--- src/rtl/bcd_pkg.sv ---
// Shared definitions for the binary-to-BCD converter and the downstream
// BCD-to-Excess-3 stage.
//   bcd_state_e     : converter FSM state encoding
//   BCD_DIGIT_W     : width of one BCD digit (also used by the Excess-3 stage)
//   BCD_ADJ_THRESH  : digit value at and above which the +3 correction applies
//   BCD_ADJ_ADD     : correction added before each shift
package bcd_pkg;

  typedef enum logic {
    ST_IDLE  = 1'b0,
    ST_SHIFT = 1'b1
  } bcd_state_e;

  localparam int BCD_DIGIT_W = 4;

  localparam logic [BCD_DIGIT_W-1:0] BCD_ADJ_THRESH = 4'd5;
  localparam logic [BCD_DIGIT_W-1:0] BCD_ADJ_ADD    = 4'd3;

endpackage

--- src/rtl/bcd_digit_adj.sv ---
// Double-dabble digit correction: adds 3 to a BCD digit of 5 or more so the
// following left shift carries correctly into the next digit.
//   digit    : scratch BCD digit before the shift
//   adjusted : corrected digit (4-bit wrap, no carry to the neighbour)
module bcd_digit_adj
  import bcd_pkg::*;
(
  input  logic [BCD_DIGIT_W-1:0] digit,
  output logic [BCD_DIGIT_W-1:0] adjusted
);

  always_comb begin
    if (digit >= BCD_ADJ_THRESH) adjusted = digit + BCD_ADJ_ADD;
    else                         adjusted = digit;
  end

endmodule

--- src/rtl/bin_to_bcd_seq.sv ---
// Sequential binary-to-BCD converter (shift-and-add-3), one bit per clock.
// A conversion takes BIN_W clocks from the accepting edge; bcd/ovf update only
// on completion and hold otherwise.
//   clk   : system clock
//   rst_n : asynchronous active-low reset
//   start : conversion request, sampled only while idle
//   bin   : binary value, captured on the accepting edge
//   bcd   : packed BCD result, digit 0 in [3:0]
//   busy  : conversion in progress
//   done  : one-cycle pulse when bcd/ovf were just updated
//   ovf   : captured value did not fit in DIGITS decimal digits
//
// state    | meaning
// ST_IDLE  | waiting for start; result registers hold
// ST_SHIFT | adjusting and shifting one binary bit per clock
module bin_to_bcd_seq
  import bcd_pkg::*;
#(
  parameter int BIN_W  = 8,
  parameter int DIGITS = 3
) (
  input  logic                          clk,
  input  logic                          rst_n,
  input  logic                          start,
  input  logic [BIN_W-1:0]              bin,
  output logic [BCD_DIGIT_W*DIGITS-1:0] bcd,
  output logic                          busy,
  output logic                          done,
  output logic                          ovf
);

  localparam int BCD_W = BCD_DIGIT_W * DIGITS;
  localparam int CNT_W = $clog2(BIN_W + 1);

  bcd_state_e       state_q, state_d;
  logic [BIN_W-1:0] bin_q;
  logic [BCD_W-1:0] scratch_q, scratch_adj, scratch_shift;
  logic [CNT_W-1:0] cnt_q;
  logic             ovf_latch_q;
  logic [BCD_W-1:0] bcd_q;
  logic             ovf_q, done_q;
  logic             last_shift;
  logic             carry_out;

  for (genvar g = 0; g < DIGITS; g++) begin : g_adj
    bcd_digit_adj u_adj (
      .digit    (scratch_q  [g*BCD_DIGIT_W +: BCD_DIGIT_W]),
      .adjusted (scratch_adj[g*BCD_DIGIT_W +: BCD_DIGIT_W])
    );
  end

  // Binary MSB enters digit 0; the top digit's MSB falls off and flags overflow.
  assign scratch_shift = {scratch_adj[BCD_W-2:0], bin_q[BIN_W-1]};
  assign carry_out     = scratch_adj[BCD_W-1];
  assign last_shift    = (cnt_q == CNT_W'(BIN_W - 1));

  always_comb begin
    state_d = state_q;
    case (state_q)
      ST_IDLE:  if (start)      state_d = ST_SHIFT;
      ST_SHIFT: if (last_shift) state_d = ST_IDLE;
      default:                  state_d = ST_IDLE;
    endcase
  end

  always_ff @(posedge clk or negedge rst_n) begin
    if (!rst_n) state_q <= ST_IDLE;
    else        state_q <= state_d;
  end

  always_ff @(posedge clk or negedge rst_n) begin
    if (!rst_n) begin
      bin_q       <= '0;
      scratch_q   <= '0;
      cnt_q       <= '0;
      ovf_latch_q <= 1'b0;
      bcd_q       <= '0;
      ovf_q       <= 1'b0;
      done_q      <= 1'b0;
    end else begin
      done_q <= 1'b0;
      case (state_q)
        ST_IDLE: begin
          if (start) begin
            bin_q       <= bin;
            scratch_q   <= '0;
            cnt_q       <= '0;
            ovf_latch_q <= 1'b0;
          end
        end
        ST_SHIFT: begin
          scratch_q   <= scratch_shift;
          bin_q       <= bin_q << 1;
          cnt_q       <= cnt_q + CNT_W'(1);
          ovf_latch_q <= ovf_latch_q | carry_out;
          if (last_shift) begin
            bcd_q  <= scratch_shift;
            ovf_q  <= ovf_latch_q | carry_out;
            done_q <= 1'b1;
          end
        end
        default: ;
      endcase
    end
  end

  assign busy = (state_q == ST_SHIFT);
  assign bcd  = bcd_q;
  assign done = done_q;
  assign ovf  = ovf_q;

endmodule
--- config.mk ---
export PLATFORM = ihp-sg13g2
export DESIGN_NAME = bin_to_bcd_seq
export DESIGN_NICKNAME = d
export VERILOG_FILES = /design/src/rtl/bcd_pkg.sv /design/src/rtl/bcd_digit_adj.sv /design/src/rtl/bin_to_bcd_seq.sv
export SDC_FILE = /design/constraint.sdc
export NUM_CORES = 1
export LEC_CHECK = 0
export BUFFER_PORTS_ARGS = -buffer_cell sg13g2_buf_2
export CAP_MARGIN = 20
export CORE_ASPECT_RATIO = 1.1
export CORE_MARGIN = 17
export CORE_UTILIZATION = 35
export CTS_CLUSTER_SIZE = 8
export DETAILED_ROUTE_END_ITERATION = 10
export REMOVE_ABC_BUFFERS = 1
export SLEW_MARGIN = 20
export SYNTH_ARGS = -nofsm -noshare
export SYNTH_HDL_FRONTEND = slang
export SYNTH_SLANG_ARGS = --single-unit
--- constraint.sdc ---
create_clock -name clk -period 2.7 [get_ports clk]
set_clock_uncertainty 0.15 [all_clocks]
set_input_delay 0.675 -clock clk [delete_from_list [all_inputs] [get_ports clk]]
set_output_delay 0.675 -clock clk [all_outputs]
set_load 0.05 [all_outputs]
==> results of run 1 <==
## cells in the mapped netlist, types with 2 or more instances
master    count  area (µm²)
a21o_1        3        38.1
a21oi_1      10        90.7
a22oi_1       3        32.5
and2_1        7        63.5
buf_1         7        50.8
dfrbpq_1     40        1960
inv_1         8        43.5
mux2_1       11         200
mux2_2        7         140
nand2_1      29         210
nand2b_1      2        18.1
nand3_1      12         109
nor2_1       11        79.8
nor2b_1       6        54.4
o21ai_1      20         181
xnor2_1       5        72.6
## critical path: cells and delay by family, from the launching register on
kind | cells | cell delay (ps)
DFF | 1 | 190
buffers and inverters | 2 | 350
## worst paths after layout
path / slack (ps) / endpoint / cells after the start / start
max: 1110 / busy / 2 / busy
min: 140 / bin_q[1] / 2 / bin_q[0]
max reg2reg: 1170 / bcd[11] / 5 / cnt_q[0]
min reg2reg: 140 / bin_q[1] / 2 / bin_q[0]
max in group asynchronous: 1400 / ovf_latch_q / 3 / rst_n
min in group asynchronous: 510 / done / 1 / rst_n
## routing by layer
layer   vias to the layer above  part of all wire
Metal1                      752                 -
Metal2                      610              0.51
Metal3                       16              0.48
Metal4                        0             0.013
Metal5                        -                 0
## power groups by stage
stage / clock network, mW / logic (mW) / registers (mW)
final: 0.247 / 0.726 / 1.27
after global routing: 0.279 / 0.798 / 1.30
after CTS: 0.258 / 0.736 / 1.28
after detailed placement: 0 / 0.732 / 1.29
after global placement: 0 / 0.727 / 1.28
after floorplan: 0 / 0.382 / 1.42
## state kept, by name, indices dropped and copies added, names as in the netlist
name	flops
bcd	12
bin_q	8
busy	1
cnt_q	4
done	1
ovf	1
ovf_latch_q	1
scratch_q	12
## cell families after synthesis
family,after synthesis,share of synthesized area
mux,18,0.0989
flops,40,0.571
compound gates,36,0.100
buf+inv,16,0.0344
xor+xnor,6,0.0254
simple gates,71,0.170
## cell type report
| type | count | area [µm²] | share of cell area |
|---|---|---|---|
| Sequential cell | 40 | 1960 | 0.510 |
| Multi-Input combinational cell | 131 | 1350 | 0.352 |
| Timing Repair Buffer | 43 | 357 | 0.0930 |
| Clock buffer | 9 | 131 | 0.0340 |
| Inverter | 8 | 43.5 | 0.0113 |
## through the flow
step	std cells	power (mW)	utilization	hold WS, ps	instance area (µm²)
floorplan	179	1.80	-	113	3350
global placement	222	2.01	0.401	129	3710
detailed placement	222	2.02	0.401	130	3710
CTS	231	2.27	0.416	142	3840
global route	231	2.38	0.416	160	3840
finish	231	2.25	0.416	140	3840
==> results_dict.tcl, run 1 <==
set metrics [dict create \
    cap_violations 0 \
    p_per_area_nw_per_um2 584 \
    grt_use_metal2 0.105 \
    root_buffer "buf_4" \
    fin_crit_ps 1590 \
    dr.first_iter.drc_count 76 \
    drv_fanout 0 \
    clockBufferDepth 2 \
    clockPowerShare 0.110 \
    path_cells "buf_1 -> buf_2" \
    dp_slack_ps 1050 \
    drc 0 \
    routedWlPerCell_um 22.8 \
    crit_path_start_kind "flop" \
    core-area_um2 9250 \
    use_metal4 0 \
    synth.distinct_cells 22 \
    ioPinCount 26 \
    cts_made_buffers 9 \
    timing.final.ws_setup_ps 1110 \
    min_path_type "flop to flop" \
    dr_wl_metal3_mm 2.51 \
    fillCellCount 567 \
    switchingPower_mw 0.662 \
    cts_setup_buffers 0 \
    cp-end-kind "output pin" \
    maxSlewViolCount 0 \
    yosys_most_used_dff "dfrbpq_1" \
    clk_latency_ps 220 \
    internal_power_mw 1.58 \
    port_buffers 25 \
    layout_common_cells "dfrbpq_1 (40), nand2_1 (29), buf_2 (25)" \
    antenna_cells 0 \
    fmax_mhz 630 \
    arrival_ps 760 \
    syn2layout_area_growth_pct 12.1 \
    die_w_um 128 \
    post-route-period-util 0.588 \
    yosys_warnings 1 \
    required_ps 1880 \
    die_height_um 138 \
    p_leak_nw 356 \
    vdd_drop_max_mv 3.78 \
    synth_area_per_cell_um2 18.3 \
    drt_first_pass_iters 4 \
    clk_pin_slew_ps 40 \
    slowest_delay_ps 190 \
    crit_type "flop to output pin" \
    netlist_area_um2 3430 \
    place_congestion 0.474 \
    grt_pass1_wl_mm 8.63 \
    dp_hpwl_mm 4.04 \
    ys_seq_area_frac 0.571 \
    worst_pin_slew_ps 222 \
    drive_gt1_frac 0.182 \
    start_util 0.371 \
    taps 0 \
    cts-htree-levels 3 \
    routed_wl_mm 5.27 \
    cts_tree "built" \
    max-slew-margin-rel 0.912 \
    drt-metal2-wl_mm 2.69 \
    cts_resized 0 \
    final_common_cell "dfrbpq_1" \
    antenna_found_initial 0 \
    cp_max_fo 8 \
    fin_nets 244 \
    busiest_layer "Metal2" \
    ant_nets 0 \
    crit_slowest_cell "dfrbpq_1" \
    grt_overflow 0 \
    grt_max_degree 9 \
    grt_pass1_vias 1432 \
    metal3_usage 0.0745 \
    route.metal4.wl_um 69 \
    rsz0062_at_grt "no" \
    sw_frac_of_total 0.295 \
    combPwrFrac 0.323 \
    die_area_um2 17700 \
    setup_viol 0 \
    clock_sinks 40 \
    hold_violations 0 \
    synth.ff_latch_count 40 \
    viasPerCell 5.97 \
    rows 26 \
    ctsHoldBuffers 0 \
    p_seq_frac 0.567 \
    postSynthCellCount 187 \
    route.vias.total 1378 \
    grt_use_total 0.0441 \
    status "complete, no violations" \
    finalSetupTns_ps 0 \
]
Note: power is estimated with default switching activity, not from simulation.
==> run 2: changes to the inputs <==
- ABC_AREA: default -> 1
- clock period: 2.7 -> 1.3 ns (I/O delays scaled with it)
==> results_dict.tcl, run 2 <==
set metrics [dict create \
    ys_seq_area_frac 0.600 \
    layout_common_cells "nand2_1 (53), dfrbpq_1 (40), inv_1 (28)" \
    worst_pin_slew_ps 229 \
    layoutNonFillerInstCount 240 \
    syn2layout_area_growth_pct 13.2 \
    route.metal4.wl_um 42 \
    crit_type "flop to output pin" \
    internal_power_mw 3.23 \
    setup_viol 0 \
    rsz0062_at_grt "no" \
    dr.first_iter.drc_count 88 \
    whs_ps 121 \
    grt_overflow 0 \
    crit_path_start_kind "flop" \
    fin_nets 253 \
    drt-metal2-wl_mm 2.82 \
    synth.distinct_cells 18 \
    root_buffer "buf_4" \
    sw_frac_of_total 0.312 \
    clock_sinks 40 \
    combPwrFrac 0.333 \
    switchingPower_mw 1.47 \
    cp-end-kind "output pin" \
    dp_cells 231 \
    grt_use_total 0.0480 \
    taps 0 \
    timing.final.ws_setup_ps 99.5 \
    yosys_most_used_dff "dfrbpq_1" \
    hold_violations 0 \
    drv_fanout 0 \
    synth.ff_latch_count 40 \
    synth_area_leaders "dfrbpq_1 (60%), nand2_1 (12%), o21ai_1 (6.1%), inv_1 (4.7%), a22oi_1 (3.0%)" \
    port_buffers 25 \
    seq_area_um2 1960 \
    yosys_warnings 1 \
    ioPinCount 26 \
    p_per_area_nw_per_um2 1270 \
    cts_setup_buffers 0 \
    synth_common_cells "nand2_1 (53), dfrbpq_1 (40), inv_1 (28)" \
    netlist_area_um2 3260 \
    dp_slack_ps 134 \
    cts-htree-levels 3 \
    grt_pass1_wl_mm 8.76 \
    required_ps 820 \
    yosys.area.top_type "dfrbpq_1" \
    postSynthCellCount 194 \
    cts_tree "built" \
    post-route-period-util 0.923 \
    routed_wl_mm 5.27 \
    p_seq_frac 0.556 \
    core-area_um2 9010 \
    dr_wl_metal3_mm 2.41 \
    cts_resized 0 \
    antenna_found_initial 0 \
    clockBufferDepth 2 \
    rows 26 \
    status "complete, no violations" \
    cts_made_buffers 9 \
    grt_pass1_vias 1430 \
    route.vias.total 1348 \
    drive_gt1_frac 0.171 \
    arrival_ps 730 \
    clockPowerShare 0.110 \
    maxSlewViolCount 0 \
    clk_pin_slew_ps 40 \
    synthMostInstantiatedCell "nand2_1" \
    die_height_um 135 \
    min_path_type "input port to flop" \
    fillCellCount 570 \
    drt_first_pass_iters 4 \
    start_util 0.362 \
    drc 0 \
    power_mw 4.70 \
    cp_max_fo 5 \
    synth_top_cell_area_share 0.600 \
    holdPathStages 3 \
    ant_nets 0 \
    cap_violations 0 \
    reg2regPathDepth 5 \
    p_leak_nw 347 \
    fmax_mhz 833 \
    synth_area_per_cell_um2 16.8 \
    antenna_cells 0 \
    routedWlPerCell_um 22.0 \
    place_congestion 0.468 \
    max-slew-margin-rel 0.909 \
    ctsHoldBuffers 0 \
    multi_input_area_um2 1050 \
    grt_max_degree 9 \
    dp_hpwl_mm 4.04 \
    vdd_drop_max_mv 9.11 \
    viasPerCell 5.62 \
    die_area_um2 17100 \
    clk_latency_ps 230 \
    final_common_cell "nand2_1" \
    fin_crit_ps 1200 \
    die_w_um 126 \
]
==> run 2: cell count changes after synthesis, sizes merged, moves of 3 or more <==
| cell | change |
|---|---|
| a21o | -3 |
| inv | +22 |
| nand2 | +25 |
| nor2b | -5 |
| mux2 | -13 |
| a22oi | +6 |
| nand3 | -9 |
| and2 | -7 |
| nor2 | -4 |
==> run 2: path summary, 6_finish.rpt <==
| kind | slack (ps) | to | startpoint |
|---|---|---|---|
| worst max register to register | 120 | bcd[11] | cnt_q[0] |
| max in group asynchronous | 520 | done | rst_n |
| worst max-delay path | 100 | busy | busy |
| worst min register to register | 140 | bcd[0] | bcd[0] |
| worst min-delay path | 120 | bin_q[2] | bin[2] |
| min in group asynchronous | 180 | bin_q[1] | rst_n |
==> run 2: layer usage <==
metal | global-route usage | share of wire | up-vias
Metal1 | - | - | 746
Metal3 | 0.0758 | 0.46 | 14
Metal4 | 0 | 0.0080 | 0
Metal2 | 0.122 | 0.53 | 588
Metal5 | 0 | 0 | -
==> run 2: critical path: stages (launching register included) <==
cell	delay, ps
dfrbpq_1	220
buf_2	120
buf_2	160
==> run 2: layout make-up <==
cell class	count	area share
clock buffers	9	0.0354
inverters	30	0.0452
multi-input cells	117	0.283
flip-flops and latches	40	0.530
repair buffers	44	0.106
==> run 2: metrics by stage <==
stage | TNS, ps | instance area, µm² | util
detailed placement | 0 | 3560 | 0.395
global route | 0 | 3690 | 0.410
CTS | 0 | 3690 | 0.410
finish | 0 | 3690 | 0.410
floorplan | -8840 | 3170 | -
global placement | 0 | 3560 | 0.395
==> run 2: cells by family (layout without fill, tap and decap cells) <==
logic type | count (synthesis) | after routing | synth area share
simple gates | 66 | 66 | 0.151
compound gates | 41 | 41 | 0.119
flops | 40 | 40 | 0.600
buf+inv | 37 | 83 | 0.0789
xor+xnor | 5 | 5 | 0.0222
mux | 5 | 5 | 0.0284
==> run 2: power groups by stage <==
stage	sequential, mW	combinational [mW]	clock (mW)
after floorplan	2.94	0.783	0
after global placement	2.63	1.56	0
after detailed placement	2.64	1.58	0
after CTS	2.62	1.59	0.535
after global routing	2.66	1.76	0.586
final	2.61	1.57	0.518
==> run 3: changes to the inputs <==
- BUFFER_PORTS_ARGS: -buffer_cell sg13g2_buf_2 -> default
- DONT_BUFFER_PORTS: default -> 1
==> results_dict.tcl, run 3 (same netlist as run 2, synthesis figures left out) <==
set metrics [dict create \
    grt_max_degree 41 \
    core-area_um2 9010 \
    cts_tree "built" \
    critPathTopFamily "flip-flops" \
    drive_gt1_frac 0.0714 \
    rsz0062_at_grt "no" \
    fin_crit_ps 1220 \
    route.metal4.wl_um 82 \
    antenna_found_initial 0 \
    clockBufferDepth 2 \
    setup_viol 0 \
    layoutNonFillerInstCount 210 \
    crit-reg2reg-launch "busy" \
    ctsHoldBuffers 0 \
    die_height_um 135 \
    grt_pass1_vias 1302 \
    grt_pass1_wl_mm 8.25 \
    multi_input_area_um2 1050 \
    ioPinCount 26 \
    reg2reg_setup_slack_ps 180 \
    cap_violations 0 \
    ant_nets 0 \
    cts-htree-levels 3 \
    syn2layout_area_growth_pct 4.45 \
    max-slew-margin-rel 0.900 \
    reg2regPathDepth 5 \
    start_util 0.362 \
    min_path_type "input port to async pin" \
    taps 0 \
    routedWlPerCell_um 24.1 \
    p_leak_nw 363 \
    dr_wl_metal3_mm 2.39 \
    die_area_um2 17100 \
    cts_setup_buffers 0 \
    cts_resized 0 \
    clk_latency_ps 230 \
    grt_overflow 0 \
    worst_pin_slew_ps 252 \
    rr_endpoint "scratch_q[7]" \
    clock_sinks 40 \
    antenna_cells 0 \
    clk_pin_slew_ps 40 \
    viasPerCell 5.99 \
    layout_common_cells "nand2_1 (53), dfrbpq_1 (40), inv_1 (28)" \
    fin_nets 223 \
    seq_area_um2 1960 \
    cp-end-kind "output pin" \
    drt-metal2-wl_mm 2.60 \
    place_congestion 0.469 \
    drv_fanout 0 \
    route.vias.total 1258 \
    path_cells "buf_1" \
    cp_max_fo 7 \
    hold_violations 0 \
    crit_path_start_kind "flop" \
    vdd_drop_max_mv 5.86 \
    final_common_cell "nand2_1" \
    arrival_ps 740 \
    drt_first_pass_iters 4 \
    root_buffer "buf_4" \
    p_per_area_nw_per_um2 1330 \
    grt_use_total 0.0466 \
    fillCellCount 575 \
    post-route-period-util 0.936 \
    path_buf_inv 1 \
    dp_slack_ps 180 \
    rows 26 \
    routed_wl_mm 5.07 \
    crit_type "flop to output pin" \
    port_buffers 0 \
    dp_cells 201 \
    maxSlewViolCount 0 \
    dr.first_iter.drc_count 61 \
    status "complete, no violations" \
    crit_slowest_cell "dfrbpq_1" \
    die_w_um 126 \
    timing.final.ws_setup_ps 83.0 \
    fmax_mhz 822 \
    cts_made_buffers 9 \
    dp_hpwl_mm 3.75 \
    required_ps 820 \
    slowest_delay_ps 270 \
    whs_ps 44.6 \
    drc 0 \
    power_mw 4.54 \
]
[run 3: cell types whose count changed in the layout (fill, tap and decap cells not counted), sizes merged]
| cell | before | now |
|---|---|---|
| buf | 53 | 23 |
[run 3: area by class of cell]
| type | count | area share |
|---|---|---|
| Sequential cell | 40 | 0.575 |
| Multi-Input combinational cell | 117 | 0.307 |
| Inverter | 30 | 0.0490 |
| Clock buffer | 9 | 0.0383 |
| Timing Repair Buffer | 14 | 0.0309 |
[run 3: how the worst max path moves through the flow]
| stage | start | end | slack, ps | cells after the start |
|---|---|---|---|---|
| floorplan | busy | bcd[1] | -490 | 4 |
| global placement | busy | scratch_q[3] | 190 | 5 |
| detailed placement | busy | scratch_q[7] | 180 | 5 |
| CTS | busy | busy | 60 | 1 |
| global route | busy | busy | 20 | 1 |
| finish | busy | busy | 80 | 1 |
[run 3: per-stage QoR]
step	cell area, µm²	setup TNS [ps]	utilization
after floorplan	3170	-8840	-
after global placement	3280	0	0.364
after detailed placement	3280	0	0.364
after CTS	3410	0	0.378
after global routing	3410	0	0.378
final	3410	0	0.378
[run 3: report_power, final]
group	switching [mW]	internal (mW)
Combinational	0.656	0.430
Clock	0.258	0.253
Sequential	0.513	2.43
Total	1.43	3.11
[run 3: per-layer routing]
layer   part of all wire  up-vias  track usage
Metal5                 0        -            0
Metal4             0.016        0            0
Metal3              0.47       15       0.0728
Metal2              0.51      560        0.120
Metal1                 -      683            -
